## src/rtl/spi_pkg.sv

```systemverilog
// Shared constants, command codes and FSM state type for the SPI command initiator.
package spi_pkg;

  localparam int unsigned FRAME_W = 11;
  localparam int unsigned DATA_W  = 8;

  // Frame bits [10:8].
  localparam logic [2:0] CMD_WR_ADDR = 3'b000;
  localparam logic [2:0] CMD_WR_DATA = 3'b001;
  localparam logic [2:0] CMD_RD_ADDR = 3'b110;
  localparam logic [2:0] CMD_RD_DATA = 3'b111;

  typedef enum logic [2:0] {
    StIdle,
    StShift,
    StWait,
    StCapture,
    StGap
  } spi_m_state_e;

endpackage

```

## src/rtl/spi_cmd_if.sv

```systemverilog
// Host-side command/response bundle of the SPI initiator.
interface spi_cmd_if;
  import spi_pkg::*;

  logic [FRAME_W-1:0] cmd_data;
  logic               cmd_valid;
  logic               cmd_ready;
  logic [DATA_W-1:0]  rd_data;
  logic               rd_valid;
  logic               busy;

  // Host / sequencer side.
  modport master (
    output cmd_data, cmd_valid,
    input  cmd_ready, rd_data, rd_valid, busy
  );

  // SPI initiator side.
  modport slave (
    input  cmd_data, cmd_valid,
    output cmd_ready, rd_data, rd_valid, busy
  );

endinterface

```

## src/rtl/spi_m_shifter.sv

```systemverilog
// MSB-first shift register with bit counter, shared by MOSI serialisation and MISO capture.
module spi_m_shifter
  import spi_pkg::*;
(
  input  logic               clk,
  input  logic               rst_n,
  input  logic               load,
  input  logic [FRAME_W-1:0] load_data,
  input  logic               shift,
  input  logic               shift_in,
  input  logic               clr,
  input  logic               wide,      // 1: 11-bit frame, 0: 8-bit capture
  output logic               msb,
  output logic [DATA_W-1:0]  capt,      // low byte as it will be after this shift
  output logic               done
);

  localparam logic [3:0] LastWide   = 4'(FRAME_W - 1);
  localparam logic [3:0] LastNarrow = 4'(DATA_W - 1);

  logic [FRAME_W-1:0] data_q;
  logic [3:0]         cnt_q;

  // Data register and bit counter; load wins over shift, clr/load restart the count.
  always_ff @(posedge clk) begin
    if (!rst_n) begin
      data_q <= '0;
      cnt_q  <= '0;
    end else begin
      if (load) begin
        data_q <= load_data;
      end else if (shift) begin
        data_q <= {data_q[FRAME_W-2:0], shift_in};
      end
      if (load || clr) begin
        cnt_q <= '0;
      end else if (shift) begin
        cnt_q <= cnt_q + 4'd1;
      end
    end
  end

  assign msb  = data_q[FRAME_W-1];
  assign capt = {data_q[DATA_W-2:0], shift_in};
  assign done = (cnt_q == (wide ? LastWide : LastNarrow));

endmodule

```

## src/rtl/spi_master_if.sv

```systemverilog
// SPI initiator: sends 11-bit command frames and captures the 8-bit read-data reply.
module spi_master_if
  import spi_pkg::*;
#(
  parameter int unsigned RD_WAIT = 2
) (
  input  logic      clk,
  input  logic      rst_n,
  spi_cmd_if.slave  cmd,
  output logic      MOSI,
  output logic      SS_n,
  input  logic      MISO
);

  localparam int unsigned WaitLastInt = (RD_WAIT > 0) ? RD_WAIT - 1 : 0;
  localparam logic [3:0]  WaitLast    = WaitLastInt[3:0];

  spi_m_state_e      state_q, state_d;
  logic [3:0]        wait_q, wait_d;
  logic              is_rd_q, is_rd_d;
  logic              ss_n_q, ss_n_d;
  logic [DATA_W-1:0] rd_data_q, rd_data_d;
  logic              rd_valid_q, rd_valid_d;
  logic              ready;

  logic              sh_load, sh_shift, sh_in, sh_clr, sh_wide;
  logic              sh_msb, sh_done;
  logic [DATA_W-1:0] sh_capt;

  assign ready   = rst_n && (state_q == StIdle);
  assign sh_wide = (state_q != StCapture);

  spi_m_shifter u_shifter (
    .clk       (clk),
    .rst_n     (rst_n),
    .load      (sh_load),
    .load_data (cmd.cmd_data),
    .shift     (sh_shift),
    .shift_in  (sh_in),
    .clr       (sh_clr),
    .wide      (sh_wide),
    .msb       (sh_msb),
    .capt      (sh_capt),
    .done      (sh_done)
  );

  // Next-state logic, shifter control and output register next values.
  always_comb begin
    state_d    = state_q;
    wait_d     = wait_q;
    is_rd_d    = is_rd_q;
    rd_data_d  = rd_data_q;
    rd_valid_d = 1'b0;
    sh_load    = 1'b0;
    sh_shift   = 1'b0;
    sh_in      = 1'b0;
    sh_clr     = 1'b0;
    unique case (state_q)
      StIdle: begin
        if (cmd.cmd_valid && ready) begin
          sh_load = 1'b1;
          is_rd_d = (cmd.cmd_data[FRAME_W-1 -: 3] == CMD_RD_DATA);
          state_d = StShift;
        end
      end
      StShift: begin
        sh_shift = 1'b1;
        if (sh_done) begin
          sh_clr = 1'b1;
          wait_d = '0;
          if (!is_rd_q) begin
            state_d = StGap;
          end else if (RD_WAIT == 0) begin
            state_d = StCapture;
          end else begin
            state_d = StWait;
          end
        end
      end
      StWait: begin
        if (wait_q == WaitLast) begin
          state_d = StCapture;
        end else begin
          wait_d = wait_q + 4'd1;
        end
      end
      StCapture: begin
        sh_shift = 1'b1;
        sh_in    = MISO;
        if (sh_done) begin
          rd_data_d  = sh_capt;
          rd_valid_d = 1'b1;
          state_d    = StGap;
        end
      end
      StGap: begin
        state_d = StIdle;
      end
      default: begin
        state_d = StIdle;
      end
    endcase
    ss_n_d = !(state_d inside {StShift, StWait, StCapture});
  end

  // State and registered outputs; reset aborts any frame in flight.
  always_ff @(posedge clk) begin
    if (!rst_n) begin
      state_q    <= StIdle;
      wait_q     <= '0;
      is_rd_q    <= 1'b0;
      ss_n_q     <= 1'b1;
      rd_data_q  <= '0;
      rd_valid_q <= 1'b0;
    end else begin
      state_q    <= state_d;
      wait_q     <= wait_d;
      is_rd_q    <= is_rd_d;
      ss_n_q     <= ss_n_d;
      rd_data_q  <= rd_data_d;
      rd_valid_q <= rd_valid_d;
    end
  end

  // The shifter MSB is a flop and is zero outside SHIFT: the 11th shift empties the
  // frame, and the 8-bit capture never reaches bit 10.
  assign MOSI          = sh_msb;
  assign SS_n          = ss_n_q;
  assign cmd.cmd_ready = ready;
  assign cmd.rd_data   = rd_data_q;
  assign cmd.rd_valid  = rd_valid_q;
  assign cmd.busy      = (state_q != StIdle);

endmodule

```

## src/flat_wrapper.sv

```systemverilog
// flat-port wrapper written by rule: the top's interface ports become plain ports
module spi_master_if_flat import spi_pkg::*;
#(
  parameter int unsigned RD_WAIT = 2
)
  (clk, rst_n, MOSI, SS_n, MISO, cmd_cmd_data, cmd_cmd_valid, cmd_cmd_ready, cmd_rd_data, cmd_rd_valid, cmd_busy);
  spi_cmd_if cmd_i ();
  input  logic clk;
  input  logic rst_n;
  output logic MOSI;
  output logic SS_n;
  input  logic MISO;
  input wire logic [$bits(cmd_i.cmd_data)-1:0] cmd_cmd_data;
  input wire logic [$bits(cmd_i.cmd_valid)-1:0] cmd_cmd_valid;
  output wire logic [$bits(cmd_i.cmd_ready)-1:0] cmd_cmd_ready;
  output wire logic [$bits(cmd_i.rd_data)-1:0] cmd_rd_data;
  output wire logic [$bits(cmd_i.rd_valid)-1:0] cmd_rd_valid;
  output wire logic [$bits(cmd_i.busy)-1:0] cmd_busy;
  assign cmd_i.cmd_data = cmd_cmd_data;
  assign cmd_i.cmd_valid = cmd_cmd_valid;
  assign cmd_cmd_ready = cmd_i.cmd_ready;
  assign cmd_rd_data = cmd_i.rd_data;
  assign cmd_rd_valid = cmd_i.rd_valid;
  assign cmd_busy = cmd_i.busy;
  spi_master_if #(.RD_WAIT(RD_WAIT)) u_core (.clk(clk), .rst_n(rst_n), .cmd(cmd_i), .MOSI(MOSI), .SS_n(SS_n), .MISO(MISO));
endmodule
```

## config.mk

```make
export PLATFORM = asap7
export DESIGN_NAME = spi_master_if_flat
export DESIGN_NICKNAME = d
export VERILOG_FILES = /design/src/rtl/spi_pkg.sv /design/src/rtl/spi_cmd_if.sv /design/src/rtl/spi_m_shifter.sv /design/src/rtl/spi_master_if.sv /design/src/flat_wrapper.sv
export SDC_FILE = /design/constraint.sdc
export NUM_CORES = 1
export LEC_CHECK = 0
export BUFFER_PORTS_ARGS = -buffer_cell BUFx2_ASAP7_75t_R
export CAP_MARGIN = 20
export CORE_UTILIZATION = 30
export CORNER = BC
export CTS_BUF_LIST = BUFx16f_ASAP7_75t_R
export DETAILED_ROUTE_END_ITERATION = 10
export SLEW_MARGIN = 20
export SYNTH_ARGS = -nofsm -noshare
export SYNTH_HDL_FRONTEND = slang
export SYNTH_SLANG_ARGS = --single-unit
```

## constraint.sdc

```tcl
# times in ps, capacitances in fF
create_clock -name clk -period 220 [get_ports clk]
set_input_delay 33 -clock clk [delete_from_list [all_inputs] [get_ports clk]]
set_output_delay 33 -clock clk [all_outputs]
set_load 1 [all_outputs]
```

## asap7_excerpts/config.mk

```make
# Some lines of asap7/config.mk
# The design's config.mk overrides what is set with ?=.
export DONT_USE_CELLS          = *x1p*_ASAP7* *xp*_ASAP7*
export DONT_USE_CELLS          += SDF* ICG*
export IO_PLACER_H             ?= M4
export IO_PLACER_V             ?= M5
export MIN_ROUTING_LAYER       ?= M2
export MIN_CLK_ROUTING_LAYER   ?= M4
export MAX_ROUTING_LAYER       ?= M7
```

## asap7_excerpts/tech.lef

```lef
# Some lines of asap7/lef/asap7_tech_1x_201209.lef
LAYER M1
  TYPE ROUTING ;
  DIRECTION VERTICAL ;
  PITCH 0.036 ;
  WIDTH 0.018 ;
END M1
LAYER M2
  TYPE ROUTING ;
  DIRECTION HORIZONTAL ;
  WIDTH 0.018 ;
  PITCH 0.045 0.036 ;
END M2
LAYER M3
  TYPE ROUTING ;
  DIRECTION VERTICAL ;
  PITCH 0.036 ;
  WIDTH 0.018 ;
END M3
LAYER M4
  TYPE ROUTING ;
  DIRECTION HORIZONTAL ;
  PITCH 0.048 ;
  WIDTH 0.024 ;
END M4
LAYER M5
  TYPE ROUTING ;
  DIRECTION VERTICAL ;
  PITCH 0.048 ;
  WIDTH 0.024 ;
END M5
LAYER M6
  TYPE ROUTING ;
  DIRECTION HORIZONTAL ;
  PITCH 0.064 ;
  WIDTH 0.032 ;
END M6
LAYER M7
  TYPE ROUTING ;
  DIRECTION VERTICAL ;
  PITCH 0.064 ;
  WIDTH 0.032 ;
  TYPE ROUTING ;
  DIRECTION VERTICAL ;
END M7
# Some lines of asap7/lef/asap7sc7p5t_28_R_1x_220121a.lef
SITE asap7sc7p5t
  CLASS CORE ;
  SIZE 0.054 BY 0.270 ;
END asap7sc7p5t
```

## asap7_excerpts/setRC.tcl

```tcl
# Some lines of asap7/setRC.tcl
# Resistance in kohm and capacitance in fF, per um of wire. Final timing uses extracted values instead.
set_layer_rc -layer M2 -resistance 4.62311E-02 -capacitance 1.84542E-01
set_layer_rc -layer M3 -resistance 3.63251E-02 -capacitance 1.53955E-01
set_layer_rc -layer M4 -resistance 2.03083E-02 -capacitance 1.89434E-01
set_layer_rc -layer M5 -resistance 1.93005E-02 -capacitance 1.71593E-01
set_layer_rc -layer M6 -resistance 1.18619E-02 -capacitance 1.76146E-01
set_layer_rc -layer M7 -resistance 1.25311E-02 -capacitance 1.47030E-01
set_wire_rc -signal -resistance 3.23151E-02 -capacitance 1.73323E-01
set_wire_rc -clock -resistance 5.13971E-02 -capacitance 1.44549E-01
```

## asap7_excerpts/cells.lib

```liberty
/* Excerpt of the cell library that the flow read, with its values unchanged. It holds, for a
   selection of cell families, the type with the most total area after synthesis (run 1). It also
   covers part of the worst setup path after layout (run 1). Some of that path's arcs have their
   delay table, in full. All files have the units and conditions of the first. Other cells,
   attributes and tables are omitted. */
/* asap7/lib/NLDM/asap7sc7p5t_INVBUF_RVT_FF_nldm_220122.lib.gz */
library (asap7sc7p5t_INVBUF_RVT_FF_nldm_211120) {
  delay_model : table_lookup;
  capacitive_load_unit (1,ff);
  leakage_power_unit : "1pW";
  time_unit : "1ps";
  voltage_unit : "1V";
  nom_temperature : 0;
  nom_voltage : 0.77;
  operating_conditions (PVT_0P77V_0C) {
    process : 1;
    temperature : 0;
    voltage : 0.77;
  }
  lu_table_template (delay_template_7x7_x1) {
    variable_1 : input_net_transition;
    variable_2 : total_output_net_capacitance;
  }
  cell (BUFx3_ASAP7_75t_R) {
    area : 0.08748;
    pin (Y) {
      direction : output;
      function : "A";
      max_capacitance : 92.16;
      timing () {
        related_pin : "A";
        timing_sense : positive_unate;
        timing_type : combinational;
        cell_rise (delay_template_7x7_x1) {
          index_1 ("5, 10, 20, 40, 80, 160, 320");
          index_2 ("1.44, 2.88, 5.76, 11.52, 23.04, 46.08, 92.16");
          values ( \
            "11.5991, 13.2707, 16.1685, 21.4832, 31.7658, 52.1587, 92.8633", \
            "13.1278, 14.7776, 17.6644, 22.9715, 33.2555, 53.6453, 94.3518", \
            "15.8255, 17.495, 20.3944, 25.6585, 35.9459, 56.3511, 97.0527", \
            "19.397, 21.1285, 24.0605, 29.4169, 39.6587, 60.0748, 100.767", \
            "24.01, 25.8579, 28.8689, 34.2457, 44.549, 64.9698, 105.804", \
            "29.7434, 31.8028, 35.0564, 40.4207, 50.6544, 71.1613, 111.883", \
            "36.184, 38.5544, 42.1955, 48.0169, 58.3653, 78.6883, 119.356" \
          );
        }
      }
    }
    pin (A) {
      direction : input;
      capacitance : 0.693513;
    }
  }
  cell (INVx1_ASAP7_75t_R) {
    area : 0.04374;
    leakage_power () {
      value : 32.6162;
    }
    pin (Y) {
      direction : output;
      function : "!A";
      max_capacitance : 46.08;
    }
    pin (A) {
      direction : input;
      capacitance : 0.683716;
    }
  }
}
/* asap7/lib/NLDM/asap7sc7p5t_OA_RVT_FF_nldm_211120.lib.gz */
library (asap7sc7p5t_OA_RVT_FF_nldm_211120) {
  cell (OA211x2_ASAP7_75t_R) {
    area : 0.11664;
    leakage_power () {
      value : 109.87;
    }
    pin (Y) {
      direction : output;
      function : "(A1 * B * C) + (A2 * B * C)";
      max_capacitance : 92.16;
    }
    pin (A1) {
      direction : input;
      capacitance : 0.541166;
    }
    pin (A2) {
      direction : input;
      capacitance : 0.570419;
    }
    pin (B) {
      direction : input;
      capacitance : 0.437017;
    }
    pin (C) {
      direction : input;
      capacitance : 0.447261;
    }
  }
}
/* asap7/lib/NLDM/asap7sc7p5t_SIMPLE_RVT_FF_nldm_211120.lib.gz */
library (asap7sc7p5t_SIMPLE_RVT_FF_nldm_250407) {
  lu_table_template (delay_template_7x7) {
    variable_1 : input_net_transition;
    variable_2 : total_output_net_capacitance;
  }
  cell (AND4x2_ASAP7_75t_R) {
    area : 0.11664;
    pin (Y) {
      direction : output;
      function : "(A * B * C * D)";
      max_capacitance : 92.16;
      timing () {
        related_pin : "A";
        timing_sense : positive_unate;
        timing_type : combinational;
        cell_rise (delay_template_7x7) {
          index_1 ("5, 10, 20, 40, 80, 160, 320");
          index_2 ("1.44, 2.88, 5.76, 11.52, 23.04, 46.08, 92.16");
          values ( \
            "23.8422, 27.1183, 32.4436, 41.4227, 57.486, 88.2145, 149.085", \
            "25.0184, 28.2908, 33.6164, 42.599, 58.665, 89.3973, 150.262", \
            "27.6553, 30.9214, 36.2378, 45.2048, 61.2894, 92.0315, 152.904", \
            "32.4996, 35.8135, 41.1713, 50.1566, 66.2483, 97.0005, 157.877", \
            "39.3412, 42.6134, 47.9713, 57.1183, 73.4281, 104.274, 165.149", \
            "49.1133, 52.5121, 57.9154, 66.9776, 83.1702, 114.221, 175.365", \
            "62.9647, 66.6798, 72.4223, 81.64, 97.8888, 128.802, 189.971" \
          );
        }
      }
    }
    pin (A) {
      direction : input;
      capacitance : 0.656848;
    }
    pin (B) {
      direction : input;
      capacitance : 0.613642;
    }
    pin (C) {
      direction : input;
      capacitance : 0.611367;
    }
    pin (D) {
      direction : input;
      capacitance : 0.629098;
    }
  }
  cell (NAND2x1_ASAP7_75t_R) {
    area : 0.08748;
    cell_leakage_power : 73.0228;
    leakage_power () {
      value : 73.0228;
    }
    pin (Y) {
      direction : output;
      function : "(!A) + (!B)";
      max_capacitance : 46.08;
    }
    pin (A) {
      direction : input;
      capacitance : 1.07898;
    }
    pin (B) {
      direction : input;
      capacitance : 1.08055;
    }
  }
}
/* asap7/lib/NLDM/asap7sc7p5t_SEQ_RVT_FF_nldm_220123.lib */
library (asap7sc7p5t_SEQ_RVT_FF_nldm_220123) {
  lu_table_template (delay_template_7x7) {
    variable_1 : input_net_transition;
    variable_2 : total_output_net_capacitance;
  }
  cell (DFFHQNx1_ASAP7_75t_R) {
    area : 0.2916;
    leakage_power () {
      value : 150.698;
    }
    pin (QN) {
      direction : output;
      function : "IQN";
      max_capacitance : 46.08;
      timing () {
        related_pin : "CLK";
        timing_sense : non_unate;
        timing_type : rising_edge;
        cell_rise (delay_template_7x7) {
          index_1 ("5, 10, 20, 40, 80, 160, 320");
          index_2 ("0.72, 1.44, 2.88, 5.76, 11.52, 23.04, 46.08");
          values ( \
            "33.7549, 37.0862, 42.5329, 51.6495, 67.6078, 98.0141, 158.312", \
            "35.3278, 38.6193, 44.0722, 53.2093, 69.1807, 99.5755, 159.863", \
            "37.8917, 41.225, 46.6707, 55.7888, 71.7458, 102.15, 162.447", \
            "41.5975, 44.9369, 50.3807, 59.4977, 75.4545, 105.863, 166.15", \
            "46.4214, 49.7606, 55.2055, 64.3239, 80.2705, 110.691, 170.977", \
            "52.6827, 56.0193, 61.4665, 70.5944, 86.5556, 116.977, 177.287", \
            "60.1412, 63.481, 68.9239, 78.0464, 94.0076, 124.42, 184.711" \
          );
        }
      }
    }
    pin (CLK) {
      direction : input;
      capacitance : 0.52201;
    }
    pin (D) {
      direction : input;
      capacitance : 0.62135;
    }
    ff (IQN,IQNN) {
      clocked_on : "CLK";
      next_state : "!D";
    }
  }
}
```

Word-level counts from Yosys, hierarchy flattened
Cells that the tools add are included.
{ "totals": {"register_bits": 33, "out_inout_bits": 13, "elab_cells": 56} }
{ "op_classes": {"add_sub_neg": 2, "eq_ne": 12, "n_mux": 18, "bitwise": 1, "reduce_logical": 15} }
{ "op_table": {"columns": ["cell", "n"], "rows": [
  ["$mux W11", 2],
  ["$mux W3", 5],
  ["$eq A3 B2 Y1 const B", 4],
  ["$mux W4", 3],
  ["$pmux W3 S4", 1],
  ["$add A4 B1 Y4 const B", 2],
  ["$pmux W4 S2", 1],
  ["$eq A3 B1 Y1 const B", 2],
  ["$mux W1", 6],
  ["$reduce_and A2 Y1", 3],
  ["$reduce_bool A3 Y1", 2],
  ["$eq A4 B1 Y1 const B", 1],
  ["$eq A4 B4 Y1", 1],
  ["$reduce_bool A2 Y1", 2],
  ["$reduce_or A2 Y1", 2],
  ["$eq A3 B3 Y1 const B", 1],
  ["$logic_not A3 Y1", 1],
  ["$ne A3 B2 Y1 const B", 1],
  ["$reduce_and A3 Y1", 1],
  ["$logic_and A1 B1 Y1", 2],
  ["$ne A2 B1 Y1 const B", 1],
  ["$ne A2 B2 Y1 const B", 1],
  ["$logic_not A1 Y1", 1],
  ["$logic_or A1 B1 Y1", 1],
  ["$not A1 Y1", 1]
]} }

Logic depth before layout (Yosys ltp)
Gate-level depths: netlist (run 1).
{ "logic_depth": {"word_depth": 8, "ltp_mapped": 6, "mapped_depth_nobuf": 5} }

Cells and area by module
From an unflattened synthesis (run 1), not the netlist that was laid out.
{ "unflattened": {"cells_unflattened": 208, "area_unflattened_um2": 25.719} }
{ "modules_own_cells": {"columns": ["mod", "instances", "cells_each", "area_each_um2", "seq_area_each_um2"], "rows": [
  ["spi_master_if", 1, 105, 13.691, 5.249],
  ["spi_m_shifter", 1, 103, 12.028, 4.374]
]} }

Least setup slack after synthesis (run 1)
Ideal clock, no wire load.
{ "synth_timing": {"path_kind": "flip-flop to flip-flop", "startpoint": "register u_core.state_q[0]", "endpoint": "register u_core.u_shifter.cnt_q[0]", "setup_time_ps": 14.9, "t_arrival_ps": 158.9, "slack_ps": 46.2, "stages_incl_launch_ff": 6, "n_path_buf": 1, "cell_sequence": "DFFHQNx1 -> INVx3 -> AND2x2 -> BUFx6f -> NAND3x1 -> AND5x1"} }
{ "synth_between": {"elab_chain_cells": 7, "word_cells_on_any_way": 16} }
{ "synth_lines": {"columns": ["element", "line", "rtl"], "rows": [
  ["start: declaration", "spi_master_if.sv:18", "spi_m_state_e state_q, state_d;"],
  ["start signal: assignment", "spi_master_if.sv:109", "state_q <= StIdle;"],
  ["start signal: assignment", "spi_master_if.sv:116", "state_q <= state_d;"],
  ["$ne A3 B2 Y1 or $logic_not A3 Y1 (tied branches)", "spi_master_if.sv:31, spi_master_if.sv:30, spi_master_if.sv:58", null],
  ["$mux W4 or $logic_and A1 B1 Y1 (tied branches)", "spi_m_shifter.sv:45, spi_master_if.sv:30", null],
  ["$eq A4 B4 Y1 or $logic_and A1 B1 Y1 (tied branches)", "spi_m_shifter.sv:45, spi_master_if.sv:60", null],
  ["$mux W1 (on tied branches)", "spi_master_if.sv:68, spi_master_if.sv:60", null],
  ["$mux W1", "spi_master_if.sv:58", "unique case (state_q)"],
  ["$logic_or A1 B1 Y1", "spi_m_shifter.sv:35", "if (load || clr) begin"],
  ["$reduce_or A2 Y1 (no source line)", null, null],
  ["end signal: assignment", "spi_m_shifter.sv:38", "cnt_q <= cnt_q + 4'd1;"],
  ["end: declaration", "spi_m_shifter.sv:22", "logic [3:0] cnt_q;"]
]} }
Several ways; a longest one is shown, not always the timed one.
A chain may end at the register's enable or synchronous reset.

Worst setup path after layout (run 1)
{ "layout_timing": {"startpoint": "register u_core.state_q[0]", "endpoint": "output cmd_cmd_ready"} }
{ "layout_between": {"elab_chain_cells": 2} }
{ "layout_lines": {"columns": ["element", "line", "rtl"], "rows": [
  ["$logic_not A3 Y1", "spi_master_if.sv:30", "assign ready = rst_n && (state_q == StIdle);"],
  ["$logic_and A1 B1 Y1", "spi_master_if.sv:30", null],
  ["end: declaration", "flat_wrapper.sv:15", "output wire logic [$bits(cmd_i.cmd_ready)-1:0] cmd_cmd_ready;"]
]} }
No other way between the ends.

Cells and area after synthesis (run 1), for the excerpt's cell types
{ "synth_cell_usage": {"columns": ["lib_cell", "n", "total_area_um2"], "rows": [
  ["DFFHQNx1", 33, 9.623],
  ["OA211x2", 17, 1.983],
  ["NAND2x1", 22, 1.925],
  ["INVx1", 28, 1.225],
  ["AND4x2", 1, 0.117],
  ["BUFx3", 1, 0.087],
  ["other types (23)", 88, 9.127],
  ["total", 190, 24.086]
]} }

Cell delays on the worst setup path of the routed design (run 1)
Loads are pin plus wire capacitance. Wire resistance can move a delay away from a plain table lookup.
{ "layout_path_start": {"path_kind": "flip-flop to output port", "launch_clock_arrival_ps": 31.3} }
{ "layout_path_arcs": {"columns": ["lib_cell", "arc", "edge_in_out", "input_wire_delay_ps", "input_slew_ps", "load_fF", "cell_delay_ps", "t_out_ps"], "rows": [
  ["DFFHQNx1", "CLK -> QN", "rise -> rise", 0.0, 8.7, 7.03, 56.0, 87.3],
  ["AND4x2", "A -> Y", "rise -> rise", 0.8, 50.8, 3.77, 39.1, 127.2],
  ["BUFx3", "A -> Y", "rise -> rise", 0.4, 20.2, 8.26, 22.2, 149.9],
  ["BUFx2", "A -> Y", "rise -> rise", 1.4, 21.1, 1.11, 16.8, 168.0]
]} }
{ "layout_path_end": {"t_arrival_ps": 168.1, "required_ps": 187.0, "slack_ps": 18.9} }

==> results of run 1 <==
registers in the layout (all words and copies together) (netlist names):
signal / cells
u_core.SS_n: 1
u_core.u_shifter.data_q: 11
u_core.cmd.rd_data: 8
u_core.cmd.rd_valid: 1
u_core.state_q: 3
u_core.u_shifter.cnt_q: 4
u_core.wait_q: 4
u_core.is_rd_q: 1
critical path: cells and delay by family, from the launching register on:
| family | cells | cell delay [ps] |
|---|---|---|
| DFF | 1 | 56 |
| and+or+nand+nor | 1 | 39 |
| buffers and inverters | 2 | 39 |
synthesized netlist by cell type:
cell type	n	area [um^2]
BUFx3	1	0.0875
XNOR2x2	1	0.160
AND2x2	7	0.612
DFFHQNx1	33	9.62
OA211x2	17	1.98
AND5x1	3	0.350
NAND3x1	1	0.160
AND4x1	6	0.612
BUFx6f	4	0.583
AO32x1	2	0.233
INVx3	1	0.0729
NAND2x1	22	1.92
AND4x2	1	0.117
NAND2x2	2	0.292
OR4x1	3	0.306
OR3x1	8	0.700
AOI211x1	1	0.175
NOR3x2	1	0.292
NOR2x1	1	0.0875
INVx1	28	1.22
AOI21x1	4	0.467
BUFx2	6	0.437
OAI21x1	1	0.117
OR2x2	1	0.0875
AO21x1	5	0.437
OA21x2	15	1.53
AO22x1	1	0.131
OAI22x1	1	0.146
AND3x1	13	1.14
routing by layer:
layer	track usage (%)	vias to the layer above
M1	-	705
M2	11.3	889
M3	7.80	73
M4	1.53	20
M5	2.07	0
M6	0	0
M7	0	-
cells in the final DEF, fill, tap and decap left out, drive strengths merged:
master  instances
NAND2          24
OAI22           1
OR2             1
AO21            5
OR4             3
AO32            2
XNOR2           1
OA211          17
AO22            1
INV            31
DFFHQN         33
OAI21           1
NAND3           1
OR3             8
OA21           15
AOI21           4
NOR2            1
AOI211          1
AND4            7
BUF            37
NOR3            1
AND5            3
AND3           13
AND2            7
path summary, 6_finish.rpt:
check | end | slack, ps | start
setup / recovery | cmd_cmd_ready | 19 | u_core.state_q[0]$_SDFF_PN0_
setup reg to reg | u_core.cmd.rd_data[7]$_SDFFE_PN0P_ | 34 | u_core.state_q[0]$_SDFF_PN0_
hold / removal | u_core.u_shifter.data_q[6]$_SDFFE_PN0P_ | 27 | cmd_cmd_data[6]
hold reg to reg | u_core.wait_q[3]$_SDFFE_PN0P_ | 46 | u_core.wait_q[3]$_SDFFE_PN0P_
logic make-up after synthesis:
logic type	share of synthesized area, %
compound gates	21.7
flops	40.0
simple gates	27.7
xor+xnor	0.666
buf+inv	9.99
final cells by class:
cell class                      instances  area share (%)
Clock buffer                            6            6.58
Clock inverter                          2           0.598
Inverter                               29            4.43
Multi-Input combinational cell        117            41.2
Sequential cell                        33            32.9
Tap cell                               64            6.38
Timing Repair Buffer                   31            7.92
through the flow:
step	utilization (%)	area [um^2]	setup WS (ps)
floorplan	-	24.1	46.2
global placement	35.3	27.2	36.3
detailed placement	35.3	27.2	33.0
CTS	38.0	29.3	19.9
global route	38.0	29.3	15.3
finish	38.0	29.3	18.9
power by group through the flow:
| stage | registers [W] | clock network (W) | logic (W) |
|---|---|---|---|
| global route | 0.000247 | 0.000375 | 0.0000631 |
| detailed placement | 0.000252 | 0 | 0.0000600 |
| floorplan | 0.000251 | 0 | 0.0000500 |
| global placement | 0.000252 | 0 | 0.0000600 |
| finish | 0.000247 | 0.000364 | 0.0000597 |
| CTS | 0.000247 | 0.000369 | 0.0000602 |
==> metrics.md, run 1 <==
| Metric | Value |
|---|---|
| PortBufs | `27` |
| Worst Hold Class | `input pin to register` |
| Cell Chain, Critical Path | `AND4x2 > BUFx3 > BUFx2` |
| CTS Root Cell | `BUFx16f` |
| Mean Syn Cell Area | `0.127 um^2` |
| Site Rows | `32` |
| Die Y-Extent | `11.0 um` |
| Vias in the first global route | `1582` |
| Outcome | `complete, no violations` |
| Num CTS Buffers | `5` |
| CP Max Fanout | `10` |
| Layout Skew | `2.16 ps` |
| M4 routed WL | `26 um` |
| Clk pin slew, worst setup/hold paths | `9 ps` |
| Area of the multi-input gates | `12.1 um^2` |
| Vias per inst | `5.98` |
| Overflow after GRT | `0` |
| Worst Setup End Kind | `output port` |
| Post-cts sizing count | `0` |
| Setup TNS | `0 ps` |
| RSZ-0062 raised after global routing | `false` |
| P_sw | `0.000147 W` |
| Top layer in use | `M5` |
| Sw frac | `22.0%` |
| Max clock buf depth | `2` |
| Yosys reg bits | `33` |
| Slew @ Worst Pin | `63.3 ps` |
| Hold Path Stages | `3` |
| Final Non-Filler Cells | `282` |
| Crit path largest cell delay | `56 ps` |
| DIE WIDTH | `11.0 um` |
| All-layer global routing usage | `4.61%` |
| Synthesized area | `24.1 um^2` |
| DRC | `0` |
| # clock sinks | `33` |
| HPWL after DPL | `322 um` |
| Syn Nets | `205` |
| Post-CTS setup buffer count | `0` |
| Pwr/cell area | `22900 nW/um^2` |
| Initial Util | `31.3%` |
| Die area | `120 um^2` |
| Core area | `77.0 um^2` |
| Final antenna diode count | `0` |
| Clock latency on the worst-skew pair | `32 ps` |
| CP Launch Type | `register` |
| Crit path kind | `register to output port` |
| Share of cells above drive strength 1 | `39.0%` |
| Top Ports | `28` |
| FMAX | `4.97 GHz` |
| Reg power frac | `36.8%` |
| Leak pwr | `19.3 nW` |
| Pint | `0.000523 W` |
| CTS tree | `built` |
| Initial DRC count | `43` |
| Fillers | `393` |
| NumNets Final | `232` |
| Clk pwr share | `54.3%` |
| Required time worst endpoint | `187 ps` |
| Final wirelength | `434 um` |
| First-pass GRT wire length | `721 um` |
| Max VDD drop | `6270 uV` |
| H-tree levels | `2` |
| Fin. Hold Viols | `0` |
| Tcrit/Tclk final | `91.4%` |
| Routed Antenna Nets | `0` |
| Max stage delay cell, worst path | `DFFHQNx1` |
| Detailed Routing Iterations Pass 1 | `2` |
| Placed Cells | `274` |
| Crit path time final | `201 ps` |
| Max Slew Vio Count | `0` |
| Register area | `9.62 um^2` |
| Post-synthesis instance total | `190` |
| Fin Hold WS | `27.4 ps` |
| Comb power frac | `8.9%` |
| Yosys warns | `1` |
| Routed M2 length | `203 um` |
| WL M3 | `185 um` |
| Setup violators final | `0` |
| Total power | `0.000671 W` |
| Arrival time at the worst endpoint | `168 ps` |
| Yosys cell types | `29` |
| Slew Limit Headroom | `80.2%` |
| Final RePlAce weighted congestion | `0.496` |
| Synthesis-to-finish area growth | `21.5%` |
| # Max-Cap Violations | `0` |
| Largest net degree at the start of global routing | `32` |
| Drt wl/cell | `1.54 um` |
| Vias | `1687` |
| # hold bufs at CTS | `0` |
| Sequential fraction of the synthesis area | `40.0%` |
| Worst reg2reg path depth | `5` |
Note: power is estimated with default switching activity, not from simulation.
==> run 2, diff against run 1 <==
--- a/config.mk
+++ b/config.mk
@@ -11,6 +11,7 @@
 export CORNER = BC
 export CTS_BUF_LIST = BUFx16f_ASAP7_75t_R
 export DETAILED_ROUTE_END_ITERATION = 10
+export RECOVER_POWER = 50
 export SLEW_MARGIN = 20
 export SYNTH_ARGS = -nofsm -noshare
 export SYNTH_HDL_FRONTEND = slang
==> run 2 against run 1 <==
Compared with the run above:
- power is 0.16% lower
- routed wire length is 0.23% lower
- largest power group unchanged
- fmax is 2.1% higher
==> metrics.md, run 2 (synthesis gave the netlist of run 1 again) <==
| Metric | Value |
|---|---|
| Most frequent cells in the layout | `DFFHQNx1 (33), INVx1 (28), BUFx2 (27) (unchanged)` |
| Routed Antenna Nets | `0 (unchanged)` |
| Final wirelength | `433 um (was 434 um)` |
| Leak pwr | `19.2 nW (was 19.3 nW)` |
| PortBufs | `27 (unchanged)` |
| CTS tree | `built (unchanged)` |
| Die Y-Extent | `11.0 um (unchanged)` |
| DRC | `0 (unchanged)` |
| Crit path largest cell delay | `56 ps (about the same)` |
| Site Rows | `32 (unchanged)` |
| Fin. Hold Viols | `0 (unchanged)` |
| Detailed Routing Iterations Pass 1 | `2 (unchanged)` |
| Final RePlAce weighted congestion | `0.496 (unchanged)` |
| Largest net degree at the start of global routing | `32 (unchanged)` |
| Overflow after GRT | `0 (unchanged)` |
| H-tree levels | `2 (unchanged)` |
| Worst path buffer plus inverter count | `2 (unchanged)` |
| All-layer global routing usage | `4.61% (unchanged)` |
| Arrival time at the worst endpoint | `164 ps (was 168 ps)` |
| Routed M2 length | `201 um (was 203 um)` |
| Crit path time final | `197 ps (was 201 ps)` |
| DIE WIDTH | `11.0 um (unchanged)` |
| # Max-Cap Violations | `0 (unchanged)` |
| Max Slew Vio Count | `0 (unchanged)` |
| Worst Hold Class | `input pin to register (unchanged)` |
| Clk pin slew, worst setup/hold paths | `8 ps (was 9 ps)` |
| First-pass GRT wire length | `721 um (unchanged)` |
| Worst reg2reg path depth | `5 (unchanged)` |
| Drt wl/cell | `1.54 um (about the same)` |
| Setup TNS | `0 ps (unchanged)` |
| Max clock buf depth | `2 (unchanged)` |
| Share of cells above drive strength 1 | `38.1% (was 39.0%)` |
| Final Non-Filler Cells | `282 (unchanged)` |
| # hold bufs at CTS | `0 (unchanged)` |
| Vias in the first global route | `1582 (unchanged)` |
| Crit path kind | `register to output port (unchanged)` |
| Largest register FFs | `11 (unchanged)` |
| Vias per inst | `6.05 (was 5.98)` |
| Layout Skew | `2.12 ps (was 2.16 ps)` |
| Post-CTS setup buffer count | `0 (unchanged)` |
| Cell Chain, Critical Path | `AND4x1 > BUFx3 > BUFx2 (was AND4x2 > BUFx3 > BUFx2)` |
| Core area | `77.0 um^2 (unchanged)` |
| CTS Root Cell | `BUFx16f (unchanged)` |
| Most common cell after layout, fill and taps aside | `DFFHQNx1 (unchanged)` |
| CP Launch Type | `register (unchanged)` |
| Synthesis-to-finish area growth | `21.2% (was 21.5%)` |
| Tcrit/Tclk final | `89.5% (was 91.4%)` |
| Critical path depth in cells | `3 (unchanged)` |
| CP Max Fanout | `10 (unchanged)` |
| Required time worst endpoint | `187 ps (about the same)` |
| Pwr/cell area | `22900 nW/um^2 (about the same)` |
| Num CTS Buffers | `5 (unchanged)` |
| Top layer in use | `M5 (unchanged)` |
| Clock latency on the worst-skew pair | `31 ps (was 32 ps)` |
| Placed Cells | `274 (unchanged)` |
| Die area | `120 um^2 (unchanged)` |
| Slew @ Worst Pin | `67.5 ps (was 63.3 ps)` |
| Setup violators final | `0 (unchanged)` |
| # clock sinks | `33 (unchanged)` |
| Initial DRC count | `40 (was 43)` |
| Max stage delay cell, worst path | `DFFHQNx1 (unchanged)` |
| Vias | `1705 (was 1687)` |
| Largest Register | `u_core.u_shifter.data_q (unchanged)` |
| FMAX | `5.08 GHz (was 4.97 GHz)` |
| Max VDD drop | `6240 uV (was 6270 uV)` |
| NumNets Final | `232 (unchanged)` |
| Cell family with the largest share of critical-path delay | `flip-flops (unchanged)` |
| Hold Path Stages | `3 (unchanged)` |
| Post-cts sizing count | `0 (unchanged)` |
| RSZ-0062 raised after global routing | `false (unchanged)` |
| Outcome | `complete, no violations (unchanged)` |
| Slew Limit Headroom | `78.9% (was 80.2%)` |
| Worst Setup End Kind | `output port (unchanged)` |
| WL M3 | `183 um (was 185 um)` |
| HPWL after DPL | `322 um (unchanged)` |
| Initial Util | `31.3% (unchanged)` |
| Final antenna diode count | `0 (unchanged)` |
| Top Ports | `28 (unchanged)` |
| M4 routed WL | `29 um (was 26 um)` |
run 2: path summary, 6_finish.rpt:
| path | end | start | slack [ps] |
|---|---|---|---|
| setup / recovery | cmd_cmd_ready | u_core.state_q[0]$_SDFF_PN0_ | 23 |
| hold reg to reg | u_core.wait_q[3]$_SDFFE_PN0P_ | u_core.wait_q[3]$_SDFFE_PN0P_ | 46 |
| setup reg to reg | u_core.cmd.rd_data[7]$_SDFFE_PN0P_ | u_core.state_q[0]$_SDFF_PN0_ | 34 |
| hold / removal | u_core.u_shifter.data_q[6]$_SDFFE_PN0P_ | cmd_cmd_data[6] | 27 |
run 2: layout make-up:
cell class              count  area [um^2]
repair buffers             31         2.32
inverters                  29         1.30
clock inverters             2        0.175
flip-flops and latches     33         9.62
well taps                  64         1.87
fillers                   395         47.8
multi-input cells         117         12.0
clock buffers               6         1.92
run 2: metrics by stage:
stage | util, % | power, W | area, um^2 | setup WS [ps] | hold slack (ps)
after floorplan | - | 0.000301 | 24.1 | 46.2 | 37.9
after global placement | 35.3 | 0.000312 | 27.2 | 36.3 | 45.7
after detailed placement | 35.3 | 0.000312 | 27.2 | 33.0 | 45.9
after CTS | 38.0 | 0.000675 | 29.3 | 19.9 | 26.9
after global routing | 37.9 | 0.000685 | 29.2 | 18.5 | 26.6
final | 37.9 | 0.000670 | 29.2 | 23.1 | 27.4
run 2: worst min-delay path, stage by stage:
cell and delay, ps:
BUFx2 10, AND3x1 10, OA21x2 16
run 2: per-layer routing:
metal	track usage (%)	up-vias
M4	1.53	20
M2	11.3	895
M5	2.07	0
M7	0	-
M6	0	0
M1	-	705
M3	7.80	85
run 2: power breakdown:
part,internal [W],switching [W],total (W)
Combinational,0.0000306,0.0000285,0.0000591
Clock,0.000253,0.000111,0.000364
Sequential,0.000239,0.00000724,0.000247
